$ cat config.mk
export PLATFORM = asap7
export DESIGN_NAME = fifo_d_salida
export DESIGN_NICKNAME = d
export VERILOG_FILES = /design/src/rtl/fifo_pkg.sv /design/src/rtl/fifo_mem.sv /design/src/rtl/fifo_d_salida.sv
export SDC_FILE = /design/constraint.sdc
export NUM_CORES = 1
export LEC_CHECK = 0
export BUFFER_PORTS_ARGS = -buffer_cell BUFx4_ASAP7_75t_R
export CORE_UTILIZATION = 53
export CORNER = TC
export DETAILED_ROUTE_END_ITERATION = 10
export GPL_ROUTABILITY_DRIVEN = 0
export PLACE_DENSITY = 0.79
export SLEW_MARGIN = 10
export SYNTH_ARGS = -nofsm -noshare
export SYNTH_HDL_FRONTEND = slang
export SYNTH_HIERARCHICAL = 1
export SYNTH_MINIMUM_KEEP_SIZE = 0
export SYNTH_SLANG_ARGS = --single-unit
$ cat constraint.sdc
# times in ps, capacitances in fF
create_clock -name clk -period 379 [get_ports clk]
set_input_delay 18.95 -clock clk [delete_from_list [all_inputs] [get_ports clk]]
set_output_delay 18.95 -clock clk [all_outputs]
set_load 1 [all_outputs]
$ cat src/rtl/fifo_pkg.sv
// Shared constants for the per-destination output FIFOs and the VC arbiter that feeds them.
// Default geometry is 4 x 6-bit; pause threshold leaves one entry of slack.
package fifo_pkg;
   localparam int DATA_WIDTH   = 6;
   localparam int ADDR_WIDTH   = 2;
   localparam int DEPTH        = 1 << ADDR_WIDTH;
   localparam int ALMOST_FULL  = 3;
   localparam int ALMOST_EMPTY = 1;

   typedef struct packed {
      logic full;
      logic empty;
      logic pause;
      logic almost_empty;
   } fifo_flags_t;
endpackage

$ cat src/rtl/fifo_mem.sv
// DEPTH x DATA_WIDTH register file: synchronous write, asynchronous read.
// No reset; contents are only observed after being written.
module fifo_mem #(
   parameter int DATA_WIDTH = 6,
   parameter int ADDR_WIDTH = 2
) (
   input  logic                  clk,
   input  logic                  wr_en_i,
   input  logic [ADDR_WIDTH-1:0] wr_addr_i,
   input  logic [DATA_WIDTH-1:0] wr_dat_i,
   input  logic [ADDR_WIDTH-1:0] rd_addr_i,
   output logic [DATA_WIDTH-1:0] rd_dat_o
);
   localparam int DEPTH = 1 << ADDR_WIDTH;

   logic [DATA_WIDTH-1:0] mem_q [DEPTH];

   always_ff @(posedge clk) begin
      if (wr_en_i) begin
         mem_q[wr_addr_i] <= wr_dat_i;
      end
   end

   assign rd_dat_o = mem_q[rd_addr_i];
endmodule

$ cat src/rtl/fifo_d_salida.sv
// Output FIFO per destination: 1-cycle pop-to-data latency, registered data_out/valid_out.
// Back-pressure via combinational pause (occupancy >= ALMOST_FULL); overflow/underflow set sticky error.
module fifo_d_salida
   import fifo_pkg::*;
#(
   parameter int DATA_WIDTH   = fifo_pkg::DATA_WIDTH,
   parameter int ADDR_WIDTH   = fifo_pkg::ADDR_WIDTH,
   parameter int ALMOST_FULL  = fifo_pkg::ALMOST_FULL,
   parameter int ALMOST_EMPTY = fifo_pkg::ALMOST_EMPTY
) (
   input  logic                  clk,
   input  logic                  reset,
   input  logic [DATA_WIDTH-1:0] data_in,
   input  logic                  push,
   input  logic                  pop,
   output logic [DATA_WIDTH-1:0] data_out,
   output logic                  valid_out,
   output logic                  full,
   output logic                  empty,
   output logic                  pause,
   output logic                  almost_empty,
   output logic                  error
);
   localparam int DEPTH = 1 << ADDR_WIDTH;
   localparam int CW    = ADDR_WIDTH + 1;

   logic [ADDR_WIDTH-1:0] wr_ptr_q, wr_ptr_d, rd_ptr_q, rd_ptr_d;
   logic [CW-1:0]         count_q, count_d;
   logic [DATA_WIDTH-1:0] data_out_q, data_out_d, rd_dat;
   logic                  valid_q, valid_d, error_q, error_d;
   logic                  wr_ok, rd_ok;
   fifo_flags_t           flags;

   always_comb begin
      flags.full         = (count_q == CW'(DEPTH));
      flags.empty        = (count_q == '0);
      flags.pause        = (count_q >= CW'(ALMOST_FULL));
      flags.almost_empty = (count_q <= CW'(ALMOST_EMPTY));
   end

   // A full FIFO still takes a write when a read frees a slot in the same cycle.
   assign rd_ok = pop && !flags.empty;
   assign wr_ok = push && (!flags.full || rd_ok);

   fifo_mem #(
      .DATA_WIDTH (DATA_WIDTH),
      .ADDR_WIDTH (ADDR_WIDTH)
   ) u_mem (
      .clk       (clk),
      .wr_en_i   (wr_ok),
      .wr_addr_i (wr_ptr_q),
      .wr_dat_i  (data_in),
      .rd_addr_i (rd_ptr_q),
      .rd_dat_o  (rd_dat)
   );

   always_comb begin
      wr_ptr_d   = wr_ok ? wr_ptr_q + ADDR_WIDTH'(1) : wr_ptr_q;
      rd_ptr_d   = rd_ok ? rd_ptr_q + ADDR_WIDTH'(1) : rd_ptr_q;
      data_out_d = rd_ok ? rd_dat : data_out_q;
      valid_d    = rd_ok;
      error_d    = error_q | (push && flags.full && !pop) | (pop && flags.empty);
      case ({wr_ok, rd_ok})
         2'b10:   count_d = count_q + CW'(1);
         2'b01:   count_d = count_q - CW'(1);
         default: count_d = count_q;
      endcase
   end

   always_ff @(posedge clk) begin
      if (reset) begin
         wr_ptr_q   <= '0;
         rd_ptr_q   <= '0;
         count_q    <= '0;
         data_out_q <= '0;
         valid_q    <= 1'b0;
         error_q    <= 1'b0;
      end else begin
         wr_ptr_q   <= wr_ptr_d;
         rd_ptr_q   <= rd_ptr_d;
         count_q    <= count_d;
         data_out_q <= data_out_d;
         valid_q    <= valid_d;
         error_q    <= error_d;
      end
   end

   assign data_out     = data_out_q;
   assign valid_out    = valid_q;
   assign full         = flags.full;
   assign empty        = flags.empty;
   assign pause        = flags.pause;
   assign almost_empty = flags.almost_empty;
   assign error        = error_q;
endmodule
Yosys cells after proc, flatten, opt, wreduce, memory -nomap -nowiden
Memory sizes are Yosys's and may differ from the RTL's. A register that Yosys moved wholly into a read port is not among the register bits.
Index checks and enable logic that the tools add are counted.
Widths: inputs -> output; s select.
{ "totals": {"ff_bits": 9, "ramBits": 24, "input_bits": 10, "out_inout_bits": 12, "word_cells": 31, "memories": 1} }
{ "op_classes": {"add_sub_neg": 4, "n_lt_le_gt_ge": 2, "eq_ne": 3, "n_mux": 3, "bitwise_logic": 2, "n_reduce_logical": 11} }
{ "memory_table": {"columns": ["memory", "depth", "word_bits", "read_ports", "rd_clocked_by_memory_dff", "wr", "line_no", "source"], "rows": [
  ["u_mem.mem_q", 4, 6, 1, 1, 1, "fifo_mem.sv:16", "logic [DATA_WIDTH-1:0] mem_q [DEPTH];"]
]} }
{ "ops": {"columns": ["cell", "n"], "rows": [
  ["$pmux 3 s2", 1],
  ["$logic_and 1x1->1", 5],
  ["$add 2x1->2 const B", 2],
  ["$add 3x1->3 const B", 1],
  ["$eq 3x3->1 const B", 1],
  ["$ge 3x2->1 const B", 1],
  ["$le 3x1->1 const B", 1],
  ["$logic_not 1->1", 3],
  ["$logic_not 3->1", 1],
  ["$sub 3x1->3 const B", 1],
  ["$eq 2x1->1 const B", 1],
  ["$eq 2x2->1 const B", 1],
  ["$mux 1", 2],
  ["$or 1x1->1", 2],
  ["$reduce_bool 2->1", 1],
  ["$logic_or 1x1->1", 1]
]} }

Longest topological paths before layout
Gate-level depths: netlist of run 1.
{ "depth": {"word_depth": 7, "ltp_mapped": 9} }

Hierarchy
Netlist of run 1, hierarchy kept.
{ "by_module_without_submodules": {"columns": ["module", "n_inst", "cells_each", "area_each_um2", "seq_area_each_um2"], "rows": [
  ["fifo_mem", 1, 137, 17.394, 6.998],
  ["fifo_d_salida", 1, 91, 11.387, 4.374]
]} }

Worst setup path before layout of run 1
Ideal clock, no wire load.
{ "synth_timing": {"path_kind": "register to register", "startpoint": "reg count_q[2]", "endpoint": "mem u_mem.mem_q[3][1]", "setup_time_ps": 16.9, "arrival_ps": 248.7, "slack_ps": 113.4, "path_stages_with_launch": 10, "path_buffers": 4, "synth_period_minus_slack_ps": 265.6, "path_cell_list": "DFFHQNx1 > BUFx6f > OR2x4 > OA21x2 > BUFx3 > BUFx6f > AND3x4 > BUFx12f > NOR2x1 > AO21x2"} }
{ "synth_between": {"elab_chain_len": 7} }
{ "synth_rtl": {"columns": ["item", "line_no", "source"], "rows": [
  ["start, declared", "fifo_d_salida.sv:28", "logic [CW-1:0] count_q, count_d;"],
  ["start signal, assigned", "fifo_d_salida.sv:81", "count_q <= count_d;"],
  ["$logic_not 3->1", "fifo_d_salida.sv:36", "flags.empty = (count_q == '0);"],
  ["$logic_not 1->1", "fifo_d_salida.sv:42", "assign rd_ok = pop && !flags.empty;"],
  ["$logic_and 1x1->1", "fifo_d_salida.sv:42", null],
  ["$logic_or 1x1->1 *", "fifo_d_salida.sv:43", "assign wr_ok = push && (!flags.full || rd_ok);"],
  ["$logic_and 1x1->1 *", "fifo_d_salida.sv:43", null],
  ["via wr_ok", "fifo_d_salida.sv:31", "logic wr_ok, rd_ok;"],
  ["$mux 1 *", "fifo_mem.sv:19", "if (wr_en_i) begin"],
  ["$mux 1 (implied by the code) *", "fifo_mem.sv:20", "mem_q[wr_addr_i] <= wr_dat_i;"],
  ["end, declared", "fifo_mem.sv:16", null]
]} }
Mark *: on every way through the listed nets, which the timed path passes. The rest lies on a longest branch.

==> results_dict.tcl, run 1 <==
set metrics [dict create \
    ant_nets 0 \
    cts_tree "done" \
    clk_pin_slew_ps 35 \
    io_buffers 21 \
    synth_top_area_frac 0.395 \
    grt_pass1_vias 1652 \
    synthDistinctLibCells 27 \
    path_max_fanout 24 \
    fin_crit_sh 0.759 \
    drtIter0Drc 38 \
    swShare 0.271 \
    hpwl_um 317 \
    drc_errors 0 \
    relSlewSlack 0.375 \
    synth_ff_type "DFFHQNx1" \
    power_density_nw_per_um2 10800 \
    path_cells "INVx1, NAND2x1, OA211x2, AO21x2, OA211x2" \
    via_per_inst 6.12 \
    setup.worst_path.class "reg -> reg" \
    cts_made_buffers 5 \
    cp-start-kind "register" \
    tightestPinTransition_ps 200 \
    synth_fp_nets 238 \
    worstReg2RegStart "rd_ptr_q[1]" \
    via_count 1853 \
    clk_latency_ps 53 \
    start_util 0.562 \
    ys_async_sr_fraction 0 \
    grt_start_max_net_pins 25 \
    synth_area_sq_um 28.8 \
    power.net_switching_mw 0.0929 \
    worstPathRequired_ps 429 \
    die_width_um 9.37 \
    dp_slack_ps 101 \
    ctsRootBufferMaster "BUFx2" \
    cp.buffers_inverters 1 \
    placementRows 26 \
    finalSetupViolCount 0 \
    grt_overflow 0 \
    syn-instance-count 228 \
    core_area_sq_um 51.2 \
    postCtsSetupBuffers 0 \
    setup_slack_ps 91.3 \
    hp-class "in -> reg" \
    ys.warnings.count 33 \
    finalMaxSlewViolations 0 \
    seq_power_share 0.543 \
    antenna_cells 0 \
    yosysSeqAreaShare 0.395 \
    yosys-top-cells-area "DFFHQNx1 (40%), OA21x2 (8.5%), NAND2x1 (7.0%)" \
    synth_common_cells "DFFHQNx1 (39), INVx1 (38), OA21x2 (24), NAND2x1 (23), AO21x1 (15)" \
    setup_tns_ps 0 \
    wl_per_cell_um 1.46 \
    outcome "finished clean" \
    firstDrtPassIters 4 \
    rsz0062_at_grt "false" \
    ioPinCount 22 \
    drive_gt1_frac 0.378 \
    cpMostUsedCell "OA211x2" \
    die_y_um 9.37 \
    wirelength_um 442 \
    p_leak_nw 28.0 \
    synth_seq_cells 39 \
    finClkSkew_ps 4.85 \
    htree_num_levels 2 \
    cts_sinks 39 \
    cp_slowest_cell "INVx1" \
    die-area_sq_um 87.8 \
    fin_crit_ps 288 \
    path_delay_family "compound AO/OA/AOI/OAI gates" \
    fmax_mhz 3480 \
    pwr-share-comb 0.260 \
    crit_start "rd_ptr_q[1]" \
    crit_arrival_ps 338 \
    grt_usage 0.0668 \
    grt_pass1_wl_um 747 \
    hold_start "data_in[5]" \
    critPathMaxStageDelay_ps 96 \
    cap_violations 0 \
    yosysTopAreaCell "DFFHQNx1" \
    cp-end-kind "register" \
    avgSynthCellArea_sq_um 0.126 \
    hold_viol_final 0 \
    synth.most_common_cell "DFFHQNx1" \
    power.internal_mw 0.250 \
    clockBufferDepth 2 \
    peakVddDrop_mv 2.18 \
    p_clk_frac 0.197 \
    nets 261 \
    syn2layout_area_growth_pct 10.0 \
]
[stage by stage]
step	area, sq um	instances	hold slack [ps]	utilization	power [mW]
4_1_cts	31.7	303	7.78	0.619	0.344
6_report	31.7	303	9.25	0.619	0.343
2_1_floorplan	28.8	228	16.1	-	0.269
5_1_grt	31.7	303	5.05	0.619	0.354
3_3_place_gp	30.4	288	42.0	0.594	0.279
3_5_place_dp	30.4	288	42.1	0.594	0.280
[kinds of logic (layout without fill, tap and decap cells)]
| group | Yosys count | in the layout | share of synthesized area |
|---|---|---|---|
| xor gates and xnor gates | 3 | 3 | 0.0172 |
| AOI/OAI and AO/OA | 62 | 62 | 0.221 |
| buffers and inverters | 54 | 77 | 0.136 |
| DFF | 39 | 39 | 0.395 |
| and+or+nand+nor | 70 | 70 | 0.231 |
[cell usage in the layout, fill, tap and decap left out, types with 2 or more instances in the layout]
cell type / count
OR2x2: 2
INVx2: 2
AO21x2: 6
AOI21x1: 2
AND3x1: 2
OR3x1: 11
AND4x1: 7
BUFx4: 21
OA211x2: 14
AO21x1: 15
NOR2x1: 11
XNOR2x2: 2
AND2x2: 3
INVx1: 38
OR4x1: 6
OA21x2: 24
NAND2x1: 23
BUFx2: 13
AND3x4: 2
DFFHQNx1: 39
[registers in the layout, indices dropped and copies added (netlist names)]
| name | cells |
|---|---|
| count_q | 3 |
| data_out | 6 |
| error | 1 |
| rd_ptr_q | 2 |
| u_mem/mem_q | 24 |
| valid_out | 1 |
| wr_ptr_q | 2 |
[area by class of cell]
class / instances / area (sq um)
clock buffer: 7 / 0.685
fill: 283 / 19.5
inverter: 40 / 1.78
multi-input combinational: 135 / 13.5
sequential: 39 / 11.4
tap: 52 / 1.52
timing repair buffer: 30 / 2.81
[final timing paths]
kind                                           to  slack, ps  depth (start not counted)
worst max register to register        data_out[3]         91                          5
worst min-delay path            u_mem/mem_q[3][5]          9                          3
worst max-delay path                  data_out[3]         91                          5
worst min register to register  u_mem/mem_q[1][2]         66                          2
[worst register-to-register path, stage by stage, from the launching register on]
cell      delay, ps
DFFHQNx1         67
INVx1            97
NAND2x1          23
OA211x2          42
AO21x2           26
OA211x2          31
[power groups by stage]
| stage | clock [mW] | combinational (mW) | sequential, mW |
|---|---|---|---|
| 6_report | 0.0675 | 0.0893 | 0.186 |
| 5_1_grt | 0.0717 | 0.0943 | 0.188 |
| 4_1_cts | 0.0682 | 0.0894 | 0.186 |
| 3_5_place_dp | 0 | 0.0877 | 0.192 |
| 3_3_place_gp | 0 | 0.0867 | 0.192 |
| 2_1_floorplan | 0 | 0.0788 | 0.190 |
[repair_timing]
action	in CTS	in global routing
hold buffers	8	0
endpoints found under the hold margin	8	0
endpoints found under the setup margin	0	0
resized for setup	0	0
[routing by layer]
layer	share of wire	GRT usage	wire length, um
M2	0.46	0.164	203
M3	0.45	0.117	198
M4	0.063	0.0258	28
M5	0.025	0.0215	11
M6	0	0	0
M7	0	0	0
Note: power is estimated with default switching activity, not from simulation.
==> run 2: changes to the inputs <==
==> constraint.sdc (replaced) <==
# times in ps, capacitances in fF
create_clock -name clk -period 280 [get_ports clk]
set_input_delay 14 -clock clk [delete_from_list [all_inputs] [get_ports clk]]
set_output_delay 14 -clock clk [all_outputs]
set_load 1 [all_outputs]
==> run 2 against run 1 <==
Compared with the run above: global-route usage decreased by 0.19 points; largest cell class unchanged; flip-flop and latch count unchanged; combinational power increased by 38%; clock power increased by 3.4%; critical endpoint is now u_mem/mem_q[2][3]; sequential share of layout area decreased by 0.21 points; setup slack got worse by 57 ps.
==> results_dict.tcl, run 2 (same netlist as run 1, synthesis figures left out) <==
set metrics [dict create \
    outcome "finished clean" \
    path_cells "NAND2x1, OA21x2, INVx2, OR3x1, AO21x1" \
    worstReg2RegStart "count_q[1]" \
    fin_crit_ps 246 \
    finalSetupViolCount 0 \
    wl_m3_um 185 \
    use_m4 0.0211 \
    r2r_slack_ps 34 \
    die-area_sq_um 87.8 \
    grt_overflow 0 \
    hold_depth 3 \
    drtIter0Drc 51 \
    die_width_um 9.37 \
    rsz0062_at_grt "false" \
    critPathMaxStageDelay_ps 60 \
    grt_usage 0.0649 \
    htree_num_levels 2 \
    firstDrtPassIters 2 \
    multi_input_area_sq_um 13.5 \
    power_density_nw_per_um2 14000 \
    finClkSkew_ps 4.26 \
    cp.buffers_inverters 1 \
    clk_latency_ps 52 \
    route.m4.wl_um 28 \
    hold_viol_final 0 \
    syn2layout_area_growth_pct 10.7 \
    worstPathRequired_ps 330 \
    peakVddDrop_mv 2.74 \
    final_cell_mix "DFFHQNx1 (39), INVx1 (38), OA21x2 (24), NAND2x1 (23), BUFx4 (21)" \
    wl_per_cell_um 1.41 \
    ioPinCount 22 \
    fmax_mhz 4070 \
    via_per_inst 6.00 \
    crit_arrival_ps 296 \
    core_area_sq_um 51.2 \
    grt_pass1_wl_um 719 \
    drive_gt1_frac 0.388 \
    io_buffers 21 \
    hpwl_um 326 \
    hp-class "in -> reg" \
    ff2ff_path_depth 5 \
    final_util 0.623 \
    crit_start "count_q[1]" \
    start_util 0.562 \
    top_register "u_mem/mem_q" \
    setup.worst_path.class "reg -> reg" \
    path_max_fanout 13 \
    cts_tree "done" \
    drc_errors 0 \
    cp_slowest_cell "DFFHQNx1" \
    cts_made_buffers 5 \
    clockBufferDepth 2 \
    hold_path_end "u_mem/mem_q[3][5]" \
    wl_m2_um 205 \
    postCtsSetupBuffers 0 \
    grt_busiest_layer "M2" \
    clk_pin_slew_ps 32 \
    seq_area_sq_um 11.4 \
    largest_reg_flops 24 \
    p_leak_nw 28.4 \
    rr_endpoint "u_mem/mem_q[2][3]" \
    antenna_cells 0 \
    die_y_um 9.37 \
    grt_pass1_vias 1673 \
    finalMaxSlewViolations 0 \
    hold_start "data_in[5]" \
    relSlewSlack 0.747 \
    grt_util_m3 0.113 \
    nets 266 \
    grt_start_max_net_pins 25 \
    placementRows 26 \
    fill_cells 287 \
    cp-start-kind "register" \
    cap_violations 0 \
    wirelength_um 433 \
    cts_sinks 39 \
    fin_crit_sh 0.878 \
    path_delay_family "compound AO/OA/AOI/OAI gates" \
    via_count 1842 \
    layout_commonest_cell "DFFHQNx1" \
    ctsRootBufferMaster "BUFx2" \
    use_m2 0.156 \
    ant_nets 0 \
    tightestPinTransition_ps 81.0 \
    cp-end-kind "register" \
    setup_tns_ps 0 \
]
==> run 2: cell count changes in the layout (fill, tap and decap cells not counted) <==
cell    previous run  this run
BUFx10             1         0
BUFx2             13        14
BUFx3              1         6
BUFx4f             1         0
==> run 2: cell type report <==
class,count,share of cell area
well taps,52,0.0476
flip-flops and latches,39,0.357
inverters,40,0.0558
repair buffers,35,0.102
multi-input cells,135,0.424
clock buffers,6,0.0137
==> run 2: per-stage QoR <==
stage	cell area (sq um)	instances	setup slack (ps)	hold slack [ps]	total power, mW
2_1_floorplan	28.8	228	14.4	11.2	0.364
3_3_place_gp	30.8	293	41.9	37.0	0.379
3_5_place_dp	30.8	293	39.7	37.1	0.380
4_1_cts	31.9	307	35.9	4.19	0.446
5_1_grt	31.9	307	25.4	1.12	0.458
6_report	31.9	307	34.2	6.26	0.444
==> run 2: power breakdown <==
group          leakage (nW)  internal (mW)  switching, mW
combinational          19.2         0.0718         0.0513
sequential             8.83          0.229         0.0226
clock                 0.409         0.0218         0.0479
total                  28.4          0.323          0.122
==> run 2: worst min-delay path: cells and delay by family <==
kind / cells / cell delay, ps
buffers and inverters: 2 / 41
AO/OA/AOI/OAI: 1 / 21
==> run 2: worst max-delay path by stage <==
| stage | to | slack [ps] | cells past startpoint |
|---|---|---|---|
| final | u_mem/mem_q[2][3] | 34 | 5 |
| after detailed placement | u_mem/mem_q[2][3] | 40 | 5 |
| after global placement | u_mem/mem_q[2][5] | 42 | 5 |
| after floorplan | u_mem/mem_q[3][1] | 14 | 9 |
| after global routing | u_mem/mem_q[2][3] | 25 | 5 |
| after CTS | u_mem/mem_q[2][3] | 36 | 5 |
==> run 2: routing by layer <==
metal | up-vias | part of all wire
M7 | - | 0
M6 | 0 | 0
M5 | 0 | 0.030
M4 | 16 | 0.065
M3 | 86 | 0.43
M2 | 941 | 0.47
M1 | 799 | -
==> run 2: repair_timing <==
action | CTS | global route
hold buffers | 8 | 0
gates resized for setup | 0 | 0
hold endpoints to repair | 8 | 0
==> run 3: changes to the inputs <==
--- a/config.mk
+++ b/config.mk
@@ -11,6 +11,9 @@
 export DETAILED_ROUTE_END_ITERATION = 10
 export GPL_ROUTABILITY_DRIVEN = 0
 export PLACE_DENSITY = 0.79
+export RECOVER_POWER = 25
+export SETUP_SLACK_MARGIN = 5.0
+export SKIP_CTS_REPAIR_TIMING = 1
 export SLEW_MARGIN = 10
 export SYNTH_ARGS = -nofsm -noshare
 export SYNTH_HDL_FRONTEND = slang
==> run 3 against run 2 <==
Compared with the run above: design area barely moved; sequential share of layout area barely moved; sequential power barely moved; largest power group unchanged; highest routed layer unchanged.
==> results_dict.tcl, run 3 (same netlist as run 1, synthesis figures left out) <==
set metrics [dict create \
    final_cell_mix "DFFHQNx1 (39), INVx1 (38), OA21x2 (24), NAND2x1 (23), BUFx4 (21)" \
    rsz0062_at_grt "false" \
    grt_start_max_net_pins 25 \
    ctsRootBufferMaster "BUFx2" \
    die_width_um 9.37 \
    die-area_sq_um 87.8 \
    clk_pin_slew_ps 31 \
    htree_num_levels 2 \
    via_count 1853 \
    cts_made_buffers 5 \
    placementRows 26 \
    fill_cells 289 \
    stdcell_area_sq_um 31.8 \
    tightestPinTransition_ps 80.5 \
    p_leak_nw 28.3 \
    power_density_nw_per_um2 14000 \
    r2r_slack_ps 35 \
    via_per_inst 6.04 \
    hold_viol_final 0 \
    final_cells 307 \
    multi_input_area_sq_um 13.5 \
    grt_pass1_vias 1631 \
    ff2ff_path_depth 5 \
    cts_tree "done" \
    setup.worst_path.class "reg -> reg" \
    clockBufferDepth 2 \
    hp-class "in -> reg" \
    path_cells "NAND2x1, OA21x2, INVx2, OR3x1, AO21x1" \
    antenna_cells 0 \
    crit_start "count_q[1]" \
    crit_arrival_ps 296 \
    firstDrtPassIters 2 \
    nets 266 \
    top_register "u_mem/mem_q" \
    seq_area_sq_um 11.4 \
    fmax_mhz 4070 \
    die_y_um 9.37 \
    wl_per_cell_um 1.41 \
    setup_slack_ps 34.5 \
    clk_latency_ps 52 \
    setup_tns_ps 0 \
    grt_overflow 0 \
    largest_reg_flops 24 \
    syn2layout_area_growth_pct 10.6 \
    cp-endpoint "u_mem/mem_q[2][3]" \
    fin_crit_sh 0.877 \
    ioPinCount 22 \
    path_max_fanout 13 \
    dp_slack_ps 39.7 \
    peakVddDrop_mv 2.74 \
    cap_violations 0 \
    start_util 0.562 \
    critPathMaxStageDelay_ps 60 \
    wirelength_um 432 \
    cp-end-kind "register" \
    finClkSkew_ps 4.30 \
    drive_gt1_frac 0.388 \
    hold_depth 3 \
    dp_cells 293 \
    cts_sinks 39 \
    layout_commonest_cell "DFFHQNx1" \
    drtIter0Drc 43 \
    relSlewSlack 0.748 \
    fin_crit_ps 245 \
    core_area_sq_um 51.2 \
    outcome "finished clean" \
    finalSetupViolCount 0 \
    io_buffers 21 \
    place_area_sq_um 30.8 \
    finalMaxSlewViolations 0 \
    ant_nets 0 \
    worstReg2RegStart "count_q[1]" \
    rr_endpoint "u_mem/mem_q[2][3]" \
    hpwl_um 326 \
    cp_slowest_cell "DFFHQNx1" \
    cp-start-kind "register" \
    worstPathRequired_ps 330 \
    grt_pass1_wl_um 703 \
    drc_errors 0 \
    grt_usage 0.0640 \
]
==> run 3: worst min-delay path by stage <==
stage               start           endpoint  slack [ps]
4_1_cts             reset              error         -26
3_5_place_dp        reset              error          37
3_3_place_gp        reset              error          37
2_1_floorplan       reset              error          11
5_1_grt        data_in[5]  u_mem/mem_q[3][5]           1
6_report       data_in[5]  u_mem/mem_q[3][5]           7
==> run 3: report_power, final <==
group | internal [mW] | switching (mW)
logic | 0.0717 | 0.0512
registers | 0.229 | 0.0226
clock network | 0.0218 | 0.0480
total | 0.323 | 0.122
==> run 3: layout make-up <==
cell class | count | area share
clock buffer | 6 | 0.0137
inverter | 40 | 0.0559
multi-input combinational | 135 | 0.424
sequential | 39 | 0.357
tap | 52 | 0.0476
timing repair buffer | 35 | 0.101
==> run 3: per-stage QoR <==
| step | hold slack (ps) | total power, mW | util |
|---|---|---|---|
| floorplan | 11.2 | 0.364 | - |
| global placement | 37.0 | 0.379 | 0.603 |
| detailed placement | 37.1 | 0.380 | 0.603 |
| CTS | -25.5 | 0.444 | 0.611 |
| global route | 1.12 | 0.458 | 0.622 |
| finish | 6.65 | 0.444 | 0.622 |
==> run 3: per-layer routing <==
layer / global-route usage / vias to the layer above / wire [um]
M3: 0.110 / 83 / 186
M4: 0.0220 / 16 / 27
M1: - / 799 / -
M6: 0 / 0 / 0
M2: 0.153 / 955 / 206
M7: 0 / - / 0
M5: 0.0299 / 0 / 13
==> run 3: worst max-delay path, delay by kind of cell (launching register included) <==
family	cells	cell delay, ps
AOI/OAI and AO/OA	2	80
and+or+nand+nor	2	73
DFF	1	60
buffers and inverters	1	27
